$ cat src/rtl/mem_port_arbiter_if.sv
// Bus bundle between the memory-port arbiter and its environment.
// Groups the instruction requester, data requester, shared memory port and
// the busy status line. The arbiter connects through the master modport
// (it masters the memory port and answers both requesters); the environment
// (requesters plus memory) connects through the slave modport.
interface mem_port_arbiter_if;
    localparam int unsigned ADDR_W = 32;
    localparam int unsigned DATA_W = 32;
    localparam int unsigned STRB_W = 4;
    localparam int unsigned ERR_W  = 2;

    // instruction requester
    logic              inst_req;
    logic [ADDR_W-1:0] inst_addr;
    logic              inst_rvalid;
    logic [DATA_W-1:0] inst_rdata;
    logic [ERR_W-1:0]  inst_err;

    // data requester
    logic              data_req;
    logic              data_we;
    logic [ADDR_W-1:0] data_addr;
    logic [DATA_W-1:0] data_wdata;
    logic [STRB_W-1:0] data_wstrb;
    logic              data_rvalid;
    logic [DATA_W-1:0] data_rdata;
    logic [ERR_W-1:0]  data_err;

    // shared memory port
    logic              mem_valid;
    logic              mem_we;
    logic [ADDR_W-1:0] mem_addr;
    logic [DATA_W-1:0] mem_wdata;
    logic [STRB_W-1:0] mem_wstrb;
    logic              mem_ready;
    logic [DATA_W-1:0] mem_rdata;
    logic [ERR_W-1:0]  mem_err;

    // status
    logic              busy;

    modport master (
        input  inst_req, inst_addr,
        output inst_rvalid, inst_rdata, inst_err,
        input  data_req, data_we, data_addr, data_wdata, data_wstrb,
        output data_rvalid, data_rdata, data_err,
        output mem_valid, mem_we, mem_addr, mem_wdata, mem_wstrb,
        input  mem_ready, mem_rdata, mem_err,
        output busy
    );

    modport slave (
        output inst_req, inst_addr,
        input  inst_rvalid, inst_rdata, inst_err,
        output data_req, data_we, data_addr, data_wdata, data_wstrb,
        input  data_rvalid, data_rdata, data_err,
        input  mem_valid, mem_we, mem_addr, mem_wdata, mem_wstrb,
        output mem_ready, mem_rdata, mem_err,
        input  busy
    );
endinterface

$ cat src/rtl/mem_port_arbiter.sv
// Two-requester arbiter for a single memory port.
// Ports: clk, rst (synchronous, active high) and bus (master modport of
// mem_port_arbiter_if: instruction/data request and response channels, the
// shared memory port, and busy).
// One access at a time: IDLE grants, BUSY holds the memory request until
// mem_ready or timeout, RESP pulses the owner's rvalid. Data normally wins,
// but an instruction request that has waited STARVE_LIMIT data grants wins.
module mem_port_arbiter #(
    parameter int unsigned TIMEOUT      = 255,
    parameter int unsigned STARVE_LIMIT = 2
) (
    input  logic                clk,
    input  logic                rst,
    mem_port_arbiter_if.master  bus
);
    localparam int unsigned ADDR_W = 32;
    localparam int unsigned DATA_W = 32;
    localparam int unsigned STRB_W = 4;
    localparam int unsigned ERR_W  = 2;
    localparam int unsigned TO_W   = 8;
    localparam int unsigned ST_W   = 3;

    typedef enum logic [1:0] {IDLE, BUSY, RESP} state_t;

    state_t            state_q, state_d;
    logic [ST_W-1:0]   starve_q, starve_d;
    logic [TO_W-1:0]   to_cnt_q, to_cnt_d;
    logic              owner_inst_q, owner_inst_d;
    logic              mem_valid_q, mem_valid_d;
    logic              mem_we_q, mem_we_d;
    logic [ADDR_W-1:0] mem_addr_q, mem_addr_d;
    logic [DATA_W-1:0] mem_wdata_q, mem_wdata_d;
    logic [STRB_W-1:0] mem_wstrb_q, mem_wstrb_d;
    logic              inst_rvalid_q, inst_rvalid_d;
    logic [DATA_W-1:0] inst_rdata_q, inst_rdata_d;
    logic [ERR_W-1:0]  inst_err_q, inst_err_d;
    logic              data_rvalid_q, data_rvalid_d;
    logic [DATA_W-1:0] data_rdata_q, data_rdata_d;
    logic [ERR_W-1:0]  data_err_q, data_err_d;
    logic              busy_q, busy_d;

    logic              inst_win, data_win;
    logic              rsp_done;
    logic [DATA_W-1:0] rsp_rdata;
    logic [ERR_W-1:0]  rsp_err;

    // Next-state and next-output logic.
    always_comb begin
        state_d       = state_q;
        starve_d      = starve_q;
        to_cnt_d      = to_cnt_q;
        owner_inst_d  = owner_inst_q;
        mem_valid_d   = mem_valid_q;
        mem_we_d      = mem_we_q;
        mem_addr_d    = mem_addr_q;
        mem_wdata_d   = mem_wdata_q;
        mem_wstrb_d   = mem_wstrb_q;
        inst_rvalid_d = 1'b0;
        inst_rdata_d  = inst_rdata_q;
        inst_err_d    = inst_err_q;
        data_rvalid_d = 1'b0;
        data_rdata_d  = data_rdata_q;
        data_err_d    = data_err_q;
        rsp_done      = 1'b0;
        rsp_rdata     = '0;
        rsp_err       = '0;
        inst_win      = bus.inst_req &&
                        (!bus.data_req || starve_q == ST_W'(STARVE_LIMIT));
        data_win      = bus.data_req && !inst_win;

        case (state_q)
            IDLE: begin
                if (!bus.inst_req) begin
                    starve_d = '0;
                end
                if (inst_win) begin
                    state_d      = BUSY;
                    owner_inst_d = 1'b1;
                    mem_valid_d  = 1'b1;
                    mem_we_d     = 1'b0;
                    mem_addr_d   = bus.inst_addr & 32'hFFFF_FFFC;
                    mem_wdata_d  = '0;
                    mem_wstrb_d  = '0;
                    to_cnt_d     = '0;
                    starve_d     = '0;
                end else if (data_win) begin
                    state_d      = BUSY;
                    owner_inst_d = 1'b0;
                    mem_valid_d  = 1'b1;
                    mem_we_d     = bus.data_we;
                    mem_addr_d   = bus.data_addr & 32'hFFFF_FFFC;
                    mem_wdata_d  = bus.data_wdata;
                    mem_wstrb_d  = bus.data_wstrb;
                    to_cnt_d     = '0;
                    if (bus.inst_req && starve_q != ST_W'(STARVE_LIMIT)) begin
                        starve_d = starve_q + ST_W'(1);
                    end
                end
            end
            BUSY: begin
                // mem_ready wins over a timeout landing in the same cycle
                if (bus.mem_ready) begin
                    rsp_done  = 1'b1;
                    rsp_rdata = mem_we_q ? '0 : bus.mem_rdata;
                    rsp_err   = bus.mem_err;
                end else if (to_cnt_q == TO_W'(TIMEOUT - 1)) begin
                    rsp_done  = 1'b1;
                    rsp_rdata = '0;
                    rsp_err   = 2'b11;
                end else begin
                    to_cnt_d  = to_cnt_q + TO_W'(1);
                end
            end
            RESP: begin
                state_d = IDLE;
            end
            default: begin
                state_d = IDLE;
            end
        endcase

        // Completion: release the port and load the owner's response.
        if (rsp_done) begin
            state_d     = RESP;
            mem_valid_d = 1'b0;
            if (owner_inst_q) begin
                inst_rvalid_d = 1'b1;
                inst_rdata_d  = rsp_rdata;
                inst_err_d    = rsp_err;
            end else begin
                data_rvalid_d = 1'b1;
                data_rdata_d  = rsp_rdata;
                data_err_d    = rsp_err;
            end
        end

        busy_d = (state_d != IDLE);
    end

    // State and output registers.
    always_ff @(posedge clk) begin
        if (rst) begin
            state_q       <= IDLE;
            starve_q      <= '0;
            to_cnt_q      <= '0;
            owner_inst_q  <= 1'b0;
            mem_valid_q   <= 1'b0;
            mem_we_q      <= 1'b0;
            mem_addr_q    <= '0;
            mem_wdata_q   <= '0;
            mem_wstrb_q   <= '0;
            inst_rvalid_q <= 1'b0;
            inst_rdata_q  <= '0;
            inst_err_q    <= '0;
            data_rvalid_q <= 1'b0;
            data_rdata_q  <= '0;
            data_err_q    <= '0;
            busy_q        <= 1'b0;
        end else begin
            state_q       <= state_d;
            starve_q      <= starve_d;
            to_cnt_q      <= to_cnt_d;
            owner_inst_q  <= owner_inst_d;
            mem_valid_q   <= mem_valid_d;
            mem_we_q      <= mem_we_d;
            mem_addr_q    <= mem_addr_d;
            mem_wdata_q   <= mem_wdata_d;
            mem_wstrb_q   <= mem_wstrb_d;
            inst_rvalid_q <= inst_rvalid_d;
            inst_rdata_q  <= inst_rdata_d;
            inst_err_q    <= inst_err_d;
            data_rvalid_q <= data_rvalid_d;
            data_rdata_q  <= data_rdata_d;
            data_err_q    <= data_err_d;
            busy_q        <= busy_d;
        end
    end

    assign bus.mem_valid   = mem_valid_q;
    assign bus.mem_we      = mem_we_q;
    assign bus.mem_addr    = mem_addr_q;
    assign bus.mem_wdata   = mem_wdata_q;
    assign bus.mem_wstrb   = mem_wstrb_q;
    assign bus.inst_rvalid = inst_rvalid_q;
    assign bus.inst_rdata  = inst_rdata_q;
    assign bus.inst_err    = inst_err_q;
    assign bus.data_rvalid = data_rvalid_q;
    assign bus.data_rdata  = data_rdata_q;
    assign bus.data_err    = data_err_q;
    assign bus.busy        = busy_q;
endmodule

$ cat src/flat_wrapper.sv
// flat-port wrapper written by rule: the top's interface ports become plain ports
module mem_port_arbiter_flat 
#(
    parameter int unsigned TIMEOUT      = 255,
    parameter int unsigned STARVE_LIMIT = 2
)
  (clk, rst, bus_inst_req, bus_inst_addr, bus_inst_rvalid, bus_inst_rdata, bus_inst_err, bus_data_req, bus_data_we, bus_data_addr, bus_data_wdata, bus_data_wstrb, bus_data_rvalid, bus_data_rdata, bus_data_err, bus_mem_valid, bus_mem_we, bus_mem_addr, bus_mem_wdata, bus_mem_wstrb, bus_mem_ready, bus_mem_rdata, bus_mem_err, bus_busy);
  mem_port_arbiter_if bus_i ();
  input  logic clk;
  input  logic rst;
  input wire logic [$bits(bus_i.inst_req)-1:0] bus_inst_req;
  input wire logic [$bits(bus_i.inst_addr)-1:0] bus_inst_addr;
  output wire logic [$bits(bus_i.inst_rvalid)-1:0] bus_inst_rvalid;
  output wire logic [$bits(bus_i.inst_rdata)-1:0] bus_inst_rdata;
  output wire logic [$bits(bus_i.inst_err)-1:0] bus_inst_err;
  input wire logic [$bits(bus_i.data_req)-1:0] bus_data_req;
  input wire logic [$bits(bus_i.data_we)-1:0] bus_data_we;
  input wire logic [$bits(bus_i.data_addr)-1:0] bus_data_addr;
  input wire logic [$bits(bus_i.data_wdata)-1:0] bus_data_wdata;
  input wire logic [$bits(bus_i.data_wstrb)-1:0] bus_data_wstrb;
  output wire logic [$bits(bus_i.data_rvalid)-1:0] bus_data_rvalid;
  output wire logic [$bits(bus_i.data_rdata)-1:0] bus_data_rdata;
  output wire logic [$bits(bus_i.data_err)-1:0] bus_data_err;
  output wire logic [$bits(bus_i.mem_valid)-1:0] bus_mem_valid;
  output wire logic [$bits(bus_i.mem_we)-1:0] bus_mem_we;
  output wire logic [$bits(bus_i.mem_addr)-1:0] bus_mem_addr;
  output wire logic [$bits(bus_i.mem_wdata)-1:0] bus_mem_wdata;
  output wire logic [$bits(bus_i.mem_wstrb)-1:0] bus_mem_wstrb;
  input wire logic [$bits(bus_i.mem_ready)-1:0] bus_mem_ready;
  input wire logic [$bits(bus_i.mem_rdata)-1:0] bus_mem_rdata;
  input wire logic [$bits(bus_i.mem_err)-1:0] bus_mem_err;
  output wire logic [$bits(bus_i.busy)-1:0] bus_busy;
  assign bus_i.inst_req = bus_inst_req;
  assign bus_i.inst_addr = bus_inst_addr;
  assign bus_inst_rvalid = bus_i.inst_rvalid;
  assign bus_inst_rdata = bus_i.inst_rdata;
  assign bus_inst_err = bus_i.inst_err;
  assign bus_i.data_req = bus_data_req;
  assign bus_i.data_we = bus_data_we;
  assign bus_i.data_addr = bus_data_addr;
  assign bus_i.data_wdata = bus_data_wdata;
  assign bus_i.data_wstrb = bus_data_wstrb;
  assign bus_data_rvalid = bus_i.data_rvalid;
  assign bus_data_rdata = bus_i.data_rdata;
  assign bus_data_err = bus_i.data_err;
  assign bus_mem_valid = bus_i.mem_valid;
  assign bus_mem_we = bus_i.mem_we;
  assign bus_mem_addr = bus_i.mem_addr;
  assign bus_mem_wdata = bus_i.mem_wdata;
  assign bus_mem_wstrb = bus_i.mem_wstrb;
  assign bus_i.mem_ready = bus_mem_ready;
  assign bus_i.mem_rdata = bus_mem_rdata;
  assign bus_i.mem_err = bus_mem_err;
  assign bus_busy = bus_i.busy;
  mem_port_arbiter #(.TIMEOUT(TIMEOUT), .STARVE_LIMIT(STARVE_LIMIT)) u_core (.clk(clk), .rst(rst), .bus(bus_i));
endmodule
$ cat config.mk
export PLATFORM = asap7
export DESIGN_NAME = mem_port_arbiter_flat
export DESIGN_NICKNAME = d
export VERILOG_FILES = /design/src/rtl/mem_port_arbiter_if.sv /design/src/rtl/mem_port_arbiter.sv /design/src/flat_wrapper.sv
export SDC_FILE = /design/constraint.sdc
export NUM_CORES = 1
export LEC_CHECK = 0
export ABC_AREA = 1
export BUFFER_PORTS_ARGS = -buffer_cell BUFx2_ASAP7_75t_R
export CAP_MARGIN = 20
export CORE_MARGIN = 1
export CORE_UTILIZATION = 48
export CORNER = TC
export DETAILED_ROUTE_END_ITERATION = 10
export PLACE_DENSITY_LB_ADDON = 0.1
export SLEW_MARGIN = 20
export SYNTH_ARGS = -nofsm -noshare
export SYNTH_HDL_FRONTEND = slang
export SYNTH_SLANG_ARGS = --single-unit
$ cat constraint.sdc
# times in ps, capacitances in fF
create_clock -name clk -period 270 [get_ports clk]
set_clock_uncertainty 10 [all_clocks]
set_input_delay 54 -clock clk [delete_from_list [all_inputs] [get_ports clk]]
set_output_delay 54 -clock clk [all_outputs]
set_load 0.5 [all_outputs]
## Word level (Yosys, flattened, before mapping)

Index checks and enable logic that the tools add are counted.

- Add/sub/neg operators: 2
- Equal/unequal tests: 7
- Muxes and demuxes: 36
- Bitwise gates (word level): 2
- Reduce and logical (&&, ||, !) cells: 16

Operator list:

| kind | number |
|---|---|
| 32-bit two-way mux | 7 |
| 8-bit two-way mux | 4 |
| 8-bit one-hot mux with 2 select lines | 1 |
| 2-bit two-way mux | 6 |
| 3-bit two-way mux | 4 |
| 1-bit two-way mux | 11 |
| 8-bit by 1-bit adder with 8-bit output, second input constant | 1 |
| 8-bit equality test, second input constant | 1 |
| 4-bit two-way mux | 2 |
| 2-bit AND reduction | 3 |
| 2-bit nonzero test | 3 |
| 2-bit inequality test, second input constant | 2 |
| 2-bit one-hot mux with 2 select lines | 1 |
| 4-bit AND reduction | 1 |
| 2-bit OR reduction | 2 |
| 3-bit by 1-bit adder with 3-bit output, second input constant | 1 |
| 3-bit by 2-bit equality test with 1-bit output, second input constant | 1 |
| 1-bit logical AND | 3 |
| 3-bit by 1-bit inequality test with 1-bit output, second input constant | 1 |
| 3-bit by 2-bit inequality test with 1-bit output, second input constant | 1 |
| 2-bit by 1-bit equality test with 1-bit output, second input constant | 1 |
| 1-bit logical NOT | 2 |
| 2-bit logical NOT | 1 |
| 1-bit inverter | 2 |
| 1-bit logical OR | 1 |

- Register bits: 155
- Input bits: 140
- Logic and storage cells: 79

## Logic depth before layout (Yosys ltp)

Gate-level depths: netlist of run 1.

- Depth after elaboration: 10
- Depth in mapped cells: 8
- Mapped depth without buffers: 7

## Least setup slack after synthesis of run 1

Ideal clock, no wire load.

- Path kind: register -> register
- From: register u_core.to_cnt_q[3]
- To: register u_core.data_rdata_q[18] (netlist: u_core.bus.data_rdata[18])
- Arrival time: 247.4 ps
- Slack: -8.9 ps
- Cell stages (with the launch flop): 9
- Path buffers: 2
- Path through: DFFHQNx1 -> NOR2x1 -> NAND2x1 -> NOR2x1 -> AOI21x1 -> BUFx6f -> BUFx6f -> OAI21x1 -> AOI21x1

- Cells in the longest elaborated chain, start to end: 5

Ends and longest elaborated chain:

| element | RTL line | RTL |
|---|---|---|
| start: declaration | mem_port_arbiter.sv:27 | `logic [TO_W-1:0] to_cnt_q, to_cnt_d;` |
| start signal: assignment | mem_port_arbiter.sv:162 | `to_cnt_q <= to_cnt_d;` |
| 8-bit equality test | mem_port_arbiter.sv:106 | `end else if (to_cnt_q == TO_W'(TIMEOUT - 1)) begin` |
| 1-bit two-way mux | mem_port_arbiter.sv:106 |  |
| 1-bit two-way mux | mem_port_arbiter.sv:102 | `if (bus.mem_ready) begin` |
| 1-bit two-way mux | mem_port_arbiter.sv:71 | `case (state_q)` |
| 2-bit AND reduction (no source line) | - |  |
| end signal: assignment | mem_port_arbiter.sv:173 | `data_rdata_q <= data_rdata_d;` |
| end: declaration | mem_port_arbiter.sv:38 | `logic [DATA_W-1:0] data_rdata_q, data_rdata_d;` |

No other way between the ends.
A chain may end at the register's enable or synchronous reset.

## Worst setup path in the final report of run 1

- From: register u_core.to_cnt_q[1]
- To: register u_core.data_rdata_q[13] (netlist: u_core.bus.data_rdata[13])

The elaborated chain is that of the path after synthesis.

==> qor.txt, run 1 <==
status: finished clean
Worst Hold Depth: 4
final worst setup slack: 7.17 ps
Rows: 57
final-stage net count: 1570
GRT Resource Usage Total: 0.113
first-pass GRT wire length: 4460 um
worst min-delay path startpoint: bus_inst_addr[30]
fill cell count: 1199
CTS tree: done
Mapped Area: 117 sq um
final worst-path cycle share: 0.973
share of layout cells above drive strength 1: 0.419
Peak VDD IR: 0.00456 V
Reg area: 44.6 sq um
Worst-Skew Late Latency: 89 ps
final setup vio count: 0
worst path required time: 329 ps
FF+latch count, synth: 153
grt total ovfl: 0
critical path class: reg -> reg
Post-DRT Antenna Nets: 0
Power Density: 11100 nW/um^2
Pins Over Slew Limit: 0
wire length on M2: 1010 um
total CTS buffers: 17
Initial Utilization: 0.490
FF-to-FF setup slack: 7 ps
Post-Route WL: 2850 um
synth unique cells: 30
vias in the first global route: 9290
origin of the worst setup path: u_core.to_cnt_q[1]$_SDFFE_PP0P_
Worst-path clk slew: 16 ps
synthesized instance count: 939
Port Buffers: 274
largest net degree at the start of global routing: 62
Worst Path Max Fanout: 29
Boundary Pins: 281
Layout area overhead: 36.8%
Core ar.: 239 sq um
sequential cell area fraction in the yosys report: 0.380
DP Cell Count: 1307
relative slew slack: 0.586
Syn Area/Cell: 0.125 sq um
CTS sink count: 153
DP Wirelength: 1870 um
yosys warns: 1
Critical Path AT: 321 ps
Setup WS pre-CTS: 7.06 ps
vias post-DR: 9751
Hold WS: 1.83 ps
height of the die: 17.6 um
cell depth of the worst flop-to-flop path: 8
WL M3: 1350 um
# diodes: 0
drt via density: 6.26
post-DR wirelength/cell: 1.83 um
achievable frequency: 3800 MHz
die area: 311 sq um
htree depth: 4
Multi-input gate area: 57.3 sq um
DRC viols: 0
post-layout min period: 263 ps
R2R Path Start: u_core.to_cnt_q[1]$_SDFFE_PP0P_
die width: 17.6 um
Worst Max-Slew Pin Slew: 133 ps
RD Place Congestion: 0.562
Cell Count, Final, Fillers Out: 1557
Static Leak: 145 nW
Final Hold Fails: 0
Initial DRC Count: 145
critical path endpoint category: register
max layer used: M5
drt pass-1 iters: 3
Hold Crit Class: in -> reg
max-cap viol count: 0
clk root buf: BUFx4
CP startpoint kind: register
CTS max path bufs: 2
M4 WL post-DR: 347 um
-- layout by cell type, fill, tap and decap left out, types with 2 or more instances in the layout --
cell          netlist  routed
DFFHQNx1          153     152
NOR2x1             22      21
INVx1             159     157
NAND2x2             2       7
BUFx4f              0       5
AND3x1             44      43
OAI21x1            71      71
INVx2               2       3
BUFx24              0       2
NAND2x1           142     137
BUFx3               6      31
AOI211x1            2       2
BUFx2              39     487
BUFx6f             16      16
TIELOx1             1       2
OA21x2              3       3
NAND3x1             5       5
BUFx10              0      20
AOI21x1           172     172
XOR2x2              2       2
INVx3               0       3
AO22x1              8       8
INVx5               0       4
AO21x1             64      64
AND2x2              6       6
CKINVDCx5p33        0       2
BUFx4               0       3
OR3x1               3       3
NOR2x2              2       3
-- per-layer routing --
layer	GRT usage	vias up
M1	-	3963
M2	0.234	5064
M3	0.221	573
M4	0.0575	151
M5	0.0409	0
M6	0	0
M7	0	-
-- timing repair --
action                                  CTS  global route
endpoints found under the hold margin    70            45
setup buffers                             2             2
gates resized for setup                   5             6
cloned                                    1             0
hold buffers                            186            28
endpoints found under the setup margin    1            38
-- final cells by class --
type	instances	share of cell area
multi-input cells	553	0.357
tie cells	2	0.000545
clock buffers	23	0.0279
well taps	114	0.0207
clock inverters	9	0.00818
repair buffers	542	0.263
inverters	161	0.0443
flip-flops and latches	153	0.278
-- logic make-up after synthesis --
kind of cell,after synthesis,synth area share
AO/OA/AOI/OAI,322,0.306
buffers and inverters,232,0.133
AND/OR/NAND/NOR,228,0.176
flip-flops,153,0.380
XOR/XNOR,3,0.00410
other,1,0.000373
-- per-stage QoR --
stage | setup TNS, ps | total power [mW] | utilization | instance area [sq um]
after floorplan | -536 | 0.994 | - | 118
after global placement | 0 | 1.09 | 0.578 | 138
after detailed placement | 0 | 1.09 | 0.578 | 138
after CTS | 0 | 1.77 | 0.661 | 158
after global routing | -0.669 | 1.82 | 0.670 | 160
final | 0 | 1.77 | 0.670 | 160
-- worst max-delay path, cell delays in order (launching register included) --
cell and delay, ps:
DFFHQNx1 58, NOR2x1 19, NAND2x1 15, NOR2x1 18
AOI21x1 19, BUFx6f 26, BUFx10 33, OAI21x1 17
AOI21x1 13
-- worst paths after layout --
path	to
setup reg to reg	u_core.bus.data_rdata[13]$_SDFFE_PP0P_
setup / recovery	u_core.bus.data_rdata[13]$_SDFFE_PP0P_
hold reg to reg	u_core.bus.inst_rdata[19]$_SDFFE_PP0P_
hold / removal	u_core.bus.mem_addr[30]$_SDFFE_PP0P_
-- registers in the layout, summed over array words and instances, names as in the netlist, 3 cells and up --
register and count:
u_core.bus.inst_rdata 32, u_core.bus.mem_wdata 32, u_core.bus.mem_addr 30, u_core.bus.data_rdata 32, u_core.starve_q 3, u_core.bus.mem_wstrb 4, u_core.to_cnt_q 8
-- power breakdown --
part	switching, mW	total [mW]	internal (mW)
sequential	0.0193	0.743	0.723
clock	0.291	0.649	0.358
combinational	0.203	0.382	0.179
-- cells in the mapped netlist --
master / n / area [sq um]
AOI21x1: 172 / 20.1
INVx1: 159 / 6.95
DFFHQNx1: 153 / 44.6
NAND2x1: 142 / 12.4
OAI21x1: 71 / 8.28
AO21x1: 64 / 5.60
AND3x1: 44 / 3.85
BUFx2: 39 / 2.84
NOR2x1: 22 / 1.92
BUFx6f: 16 / 2.33
AO22x1: 8 / 1.05
BUFx16f: 7 / 2.25
AND2x2: 6 / 0.525
BUFx3: 6 / 0.525
NAND3x1: 5 / 0.802
OA21x2: 3 / 0.306
OR3x1: 3 / 0.262
AOI211x1: 2 / 0.350
BUFx8: 2 / 0.350
INVx2: 2 / 0.117
NAND2x2: 2 / 0.292
NOR2x2: 2 / 0.292
XOR2x2: 2 / 0.321
AO32x1: 1 / 0.117
BUFx12f: 1 / 0.262
NOR3x1: 1 / 0.160
OA211x2: 1 / 0.117
OR2x2: 1 / 0.0875
TIELOx1: 1 / 0.0437
XNOR2x2: 1 / 0.160
No activity file was read; power rests on OpenSTA's default activity.
==> run 2: changes to the inputs <==
--- a/config.mk
+++ b/config.mk
@@ -10,4 +10,6 @@
 export CAP_MARGIN = 20
+export CELL_PAD_IN_SITES_DETAIL_PLACEMENT = 0
+export CELL_PAD_IN_SITES_GLOBAL_PLACEMENT = 1
 export CORE_MARGIN = 1
-export CORE_UTILIZATION = 48
+export CORE_UTILIZATION = 36
 export CORNER = TC
==> constraint.sdc (replaced) <==
# times in ps, capacitances in fF
create_clock -name clk -period 270 [get_ports clk]
set_clock_uncertainty 10 [all_clocks]
set_input_delay 13.5 -clock clk [delete_from_list [all_inputs] [get_ports clk]]
set_output_delay 13.5 -clock clk [all_outputs]
set_load 0.5 [all_outputs]
==> qor.txt, run 2 (synthesized netlist as in run 1, its figures left out) <==
Final Hold Fails: 0
commonest non-fill, non-tap cell in the layout: BUFx2
clk root buf: BUFx4
Initial DRC Count: 106
Worst-Skew Late Latency: 85 ps
Pins Over Slew Limit: 0
grt total ovfl: 0
max layer used: M5
Static Leak: 170 nW
status: finished clean
Worst-path clk slew: 16 ps
DRC viols: 0
final-stage net count: 1864
Hold Crit Class: in -> reg
Worst Path Max Fanout: 15
Worst Max-Slew Pin Slew: 165 ps
DP Cell Count: 1329
Final Cell Area: 183 sq um
utilization after layout: 0.572
htree depth: 4
max-cap viol count: 0
DP Wirelength: 2110 um
Critical Path AT: 320 ps
Core ar.: 320 sq um
height of the die: 20.0 um
CP startpoint kind: register
largest net degree at the start of global routing: 79
Peak VDD IR: 0.00478 V
first-pass GRT wire length: 4720 um
Hold WS: 3.21 ps
CTS sink count: 153
vias post-DR: 11000
Rows: 66
GRT Resource Usage Total: 0.0909
Power Total: 1.94 mW
Boundary Pins: 281
M4 WL post-DR: 319 um
Post-DRT Antenna Nets: 0
total CTS buffers: 17
Port Buffers: 274
critical path endpoint category: register
# diodes: 0
drt pass-1 iters: 4
DP Area: 139 sq um
worst path required time: 330 ps
final setup vio count: 0
final worst-path cycle share: 0.963
FF-to-FF setup slack: 10 ps
Layout area overhead: 56.2%
wire length on M2: 1240 um
drt via density: 5.88
RD Place Congestion: 0.541
relative slew slack: 0.486
Power Density: 10600 nW/um^2
post-layout min period: 260 ps
CTS tree: done
post-DR wirelength/cell: 1.78 um
leading cell types in the layout, fill and taps excluded: 780 x BUFx2, 172 x AOI21x1, 157 x INVx1
die area: 402 sq um
Initial Utilization: 0.366
WL M3: 1610 um
achievable frequency: 3850 MHz
fill cell count: 1672
Cell Count, Final, Fillers Out: 1869
Post-Route WL: 3330 um
critical path class: reg -> reg
die width: 20.0 um
CTS max path bufs: 2
share of layout cells above drive strength 1: 0.518
vias in the first global route: 9810
run 2: cell count changes in the layout (fill, tap and decap cells not counted), moves of 2 or more:
cell and delta:
CKINVDCx5p33 -2, BUFx4f -4, BUFx6f +4, BUFx2 +293
BUFx10 +7, INVx5 -2, BUFx3 -2
run 2: report_power, final:
part           leakage (nW)  switching, mW  internal [mW]
sequential             34.1         0.0194          0.725
combinational           126          0.225          0.234
clock                  9.40          0.274          0.466
total                   170          0.518           1.43
run 2: path summary, 6_finish.rpt:
path,start,to,cells past startpoint
setup / recovery,u_core.starve_q[1]$_SDFFE_PP0P_,u_core.bus.mem_addr[11]$_SDFFE_PP0P_,8
hold / removal,rst,u_core.to_cnt_q[4]$_SDFFE_PP0P_,4
setup reg to reg,u_core.starve_q[1]$_SDFFE_PP0P_,u_core.bus.mem_addr[11]$_SDFFE_PP0P_,8
hold reg to reg,u_core.bus.inst_err[1]$_SDFFE_PP0P_,u_core.bus.inst_err[1]$_SDFFE_PP0P_,3
run 2: layout make-up:
type                       instances  area (sq um)  area share
sequential                       153          44.6       0.244
clock inverter                     4         0.350     0.00191
multi-input combinational        553          57.4       0.313
clock buffer                      28          5.95      0.0325
inverter                         161          7.12      0.0388
timing repair buffer             836          63.8       0.348
tap                              132          3.85      0.0210
tie                                2        0.0875    0.000477
run 2: metrics by stage:
step / setup slack (ps) / TNS, ps
final: 10.0 / 0
after global routing: -0.944 / -2.91
after CTS: 0.687 / 0
after detailed placement: -0.986 / -1.27
after global placement: -2.65 / -20.6
after floorplan: -8.89 / -536
run 2: per-layer routing:
metal  vias up  track usage
M7           -            0
M1        4551            -
M2        5707        0.193
M4         142       0.0449
M3         581        0.175
M6           0            0
M5           0       0.0342
run 2: timing repair:
| item | in CTS | in global routing |
|---|---|---|
| setup endpoints to repair | 31 | 97 |
| endpoints found under the hold margin | 151 | 67 |
| hold buffers | 274 | 232 |
| resized for setup | 1 | 9 |
| pin swaps | 1 | 3 |
| setup buffers | 1 | 1 |
run 2: critical path, stage by stage (launching register included):
cell and delay (ps):
DFFHQNx1 56, INVx1 17, AND3x2 30, OR2x2 27, NAND2x2 17, INVx2 17
BUFx6f 28, NAND2x1 19, AOI21x1 16
==> run 3: changes to the inputs <==
Settings changed: ABC_AREA 1 to 0, CORE_UTILIZATION 36 to 35.
==> qor.txt, run 3 <==
status: finished clean
Worst Max-Slew Pin Slew: 135 ps
DP Cell Count: 1220
clk root buf: BUFx4
CTS tree: done
post-synthesis simple-gate area fraction: 0.216
Core ar.: 285 sq um
yosys warns: 1
synthesized instance count: 841
vias post-DR: 9714
max-cap viol count: 0
relative slew slack: 0.579
Internal: 1.30 mW
ys async rst share: 0
top cells by area, synth: DFFHQNx1 44%, OA21x2 9.9%, OAI21x1 7.6%, INVx1 6.5%, AND3x1 6.3%
Power Density: 11200 nW/um^2
post-DR wirelength/cell: 1.71 um
Worst-Skew Late Latency: 83 ps
Critical Path, Cell by Cell: INVx1, AO21x1, NAND2x1, BUFx4f, AO21x1, BUFx2, OA21x2
Layout area overhead: 57.0%
Synth area leader: DFFHQNx1
sequential cell area fraction in the yosys report: 0.439
synth unique cells: 27
largest net degree at the start of global routing: 86
Hold WS: 3.52 ps
die width: 19.0 um
leading cell types in the layout, fill and taps excluded: 661 x BUFx2, 152 x DFFHQNx1, 150 x INVx1
Sw Ratio: 0.268
Cell Count, Final, Fillers Out: 1640
FF+latch count, synth: 153
height of the die: 19.0 um
Initial DRC Count: 185
commonest non-fill, non-tap cell in the layout: BUFx2
final worst setup slack: 6.55 ps
CP most frequent cell: AO21x1
crit-path leading delay family: compound AO/OA/AOI/OAI gates
CP bufs+invs: 3
Boundary Pins: 281
Clk network pwr share: 0.349
htree depth: 4
CP startpoint kind: register
Initial Utilization: 0.357
achievable frequency: 3800 MHz
Post-DRT Antenna Nets: 0
RD Place Congestion: 0.541
# diodes: 0
CTS sink count: 153
vias in the first global route: 8836
DRC viols: 0
Critical Path AT: 324 ps
FF-to-FF setup slack: 7 ps
Rows: 62
Hold Crit Class: in -> reg
drt pass-1 iters: 4
Final Hold Fails: 0
GRT Resource Usage Total: 0.0888
Post-Route WL: 2810 um
synth cell count leaders: 153 x DFFHQNx1, 151 x INVx1, 99 x OA21x2, 73 x AND3x1, 68 x OR3x1
Port Buffers: 274
share of layout cells above drive strength 1: 0.571
grt total ovfl: 0
final worst-path cycle share: 0.976
Mapped Area: 102 sq um
xor/xnor cell area share of the yosys netlist: 0.00158
largest family of logic cells by synthesized area: compound AO/OA/AOI/OAI gates
Worst Path Max Fanout: 29
Static Leak: 154 nW
drt via density: 5.92
Reg power frac: 0.417
Synth top area share: 0.439
predominant post-synthesis flop cell: DFFHQNx1
most frequent cell after synthesis: DFFHQNx1
final setup vio count: 0
die area: 363 sq um
max incr delay on CP: 59 ps
post-layout min period: 263 ps
final-stage net count: 1645
complex-gate fraction of the synthesized area: 0.228
DP Wirelength: 1810 um
post-route setup TNS: 0 ps
Setup WS pre-CTS: -5.55 ps
Worst-path clk slew: 16 ps
first-pass GRT wire length: 4210 um
Pins Over Slew Limit: 0
Switching Power: 478 uW
critical path class: reg -> reg
Peak VDD IR: 0.00450 V
Slowest-stage cell, CP: DFFHQNx1
Syn Area/Cell: 0.121 sq um
worst path required time: 330 ps
adder-cell share of the synthesized area: 0
total CTS buffers: 17
CTS max path bufs: 2
combinational group share of total power: 0.233
critical path endpoint category: register
fill cell count: 1578
run 3: cell count changes in the layout (fill, tap and decap cells not counted), moves of 9 or more:
cell,before,now
OR3x1,3,68
AND3x1,43,73
BUFx10,27,18
AO21x1,64,37
AOI21x1,172,2
NOR2x1,20,43
NAND2x1,137,41
OA21x2,3,99
BUFx2,780,661
run 3: what timing repair did:
| action | CTS | global route |
|---|---|---|
| gates resized for setup | 1 | 5 |
| setup buffers | 0 | 3 |
| setup endpoints to repair | 23 | 109 |
| hold endpoints to repair | 142 | 77 |
| gates cloned | 0 | 0 |
| hold buffers | 252 | 135 |
| pin swaps | 0 | 1 |
run 3: power groups by stage:
stage	Combinational (mW)	Clock, mW	Sequential (mW)
floorplan	0.211	0	0.765
global placement	0.317	0	0.767
detailed placement	0.317	0	0.767
CTS	0.380	0.633	0.745
global route	0.438	0.653	0.745
finish	0.416	0.623	0.744
run 3: kinds of logic after synthesis:
family	after synthesis
AOI/OAI and AO/OA	220
xor gates and xnor gates	1
buffers and inverters	218
DFF	153
other	1
and+or+nand+nor	248
run 3: layer usage:
layer | track usage | up-vias | wire, um
M7 | 0 | - | 0
M6 | 0 | 0 | 0
M5 | 0.0303 | 0 | 134
M4 | 0.0394 | 143 | 264
M3 | 0.171 | 540 | 1310
M2 | 0.195 | 4988 | 1100
M1 | - | 4043 | -
run 3: final timing paths:
kind | cells past startpoint | from | to
worst max-delay path | 7 | u_core.starve_q[1]$_SDFFE_PP0P_ | u_core.bus.mem_addr[3]$_SDFFE_PP0P_
worst min-delay path | 4 | rst | u_core.to_cnt_q[6]$_SDFFE_PP0P_
worst max register to register | 7 | u_core.starve_q[1]$_SDFFE_PP0P_ | u_core.bus.mem_addr[3]$_SDFFE_PP0P_
worst min register to register | 2 | u_core.bus.data_rdata[1]$_SDFFE_PP0P_ | u_core.bus.data_rdata[1]$_SDFFE_PP0P_
run 3: final cells by class:
class / count / area (sq um) / area share
tap: 124 / 3.62 / 0.0226
clock inverter: 10 / 1.41 / 0.00886
tie: 2 / 0.0875 / 0.000548
clock buffer: 20 / 4.13 / 0.0258
multi-input combinational: 469 / 45.4 / 0.284
sequential: 153 / 44.6 / 0.279
timing repair buffer: 710 / 53.7 / 0.336
inverter: 152 / 6.68 / 0.0418
run 3: worst reg2reg max path, delay by kind of cell, from the launching register on:
family / cells / stage delay [ps]
AOI/OAI and AO/OA: 3 / 87
buffers and inverters: 3 / 73
DFF: 1 / 59
and+or+nand+nor: 1 / 21
run 3: metrics by stage:
stage           util  instance area [sq um]  power, mW
2_1_floorplan      -                    102      0.977
3_3_place_gp   0.441                    125       1.08
3_5_place_dp   0.441                    125       1.08
4_1_cts        0.525                    149       1.76
5_1_grt        0.561                    160       1.84
6_report       0.561                    160       1.78
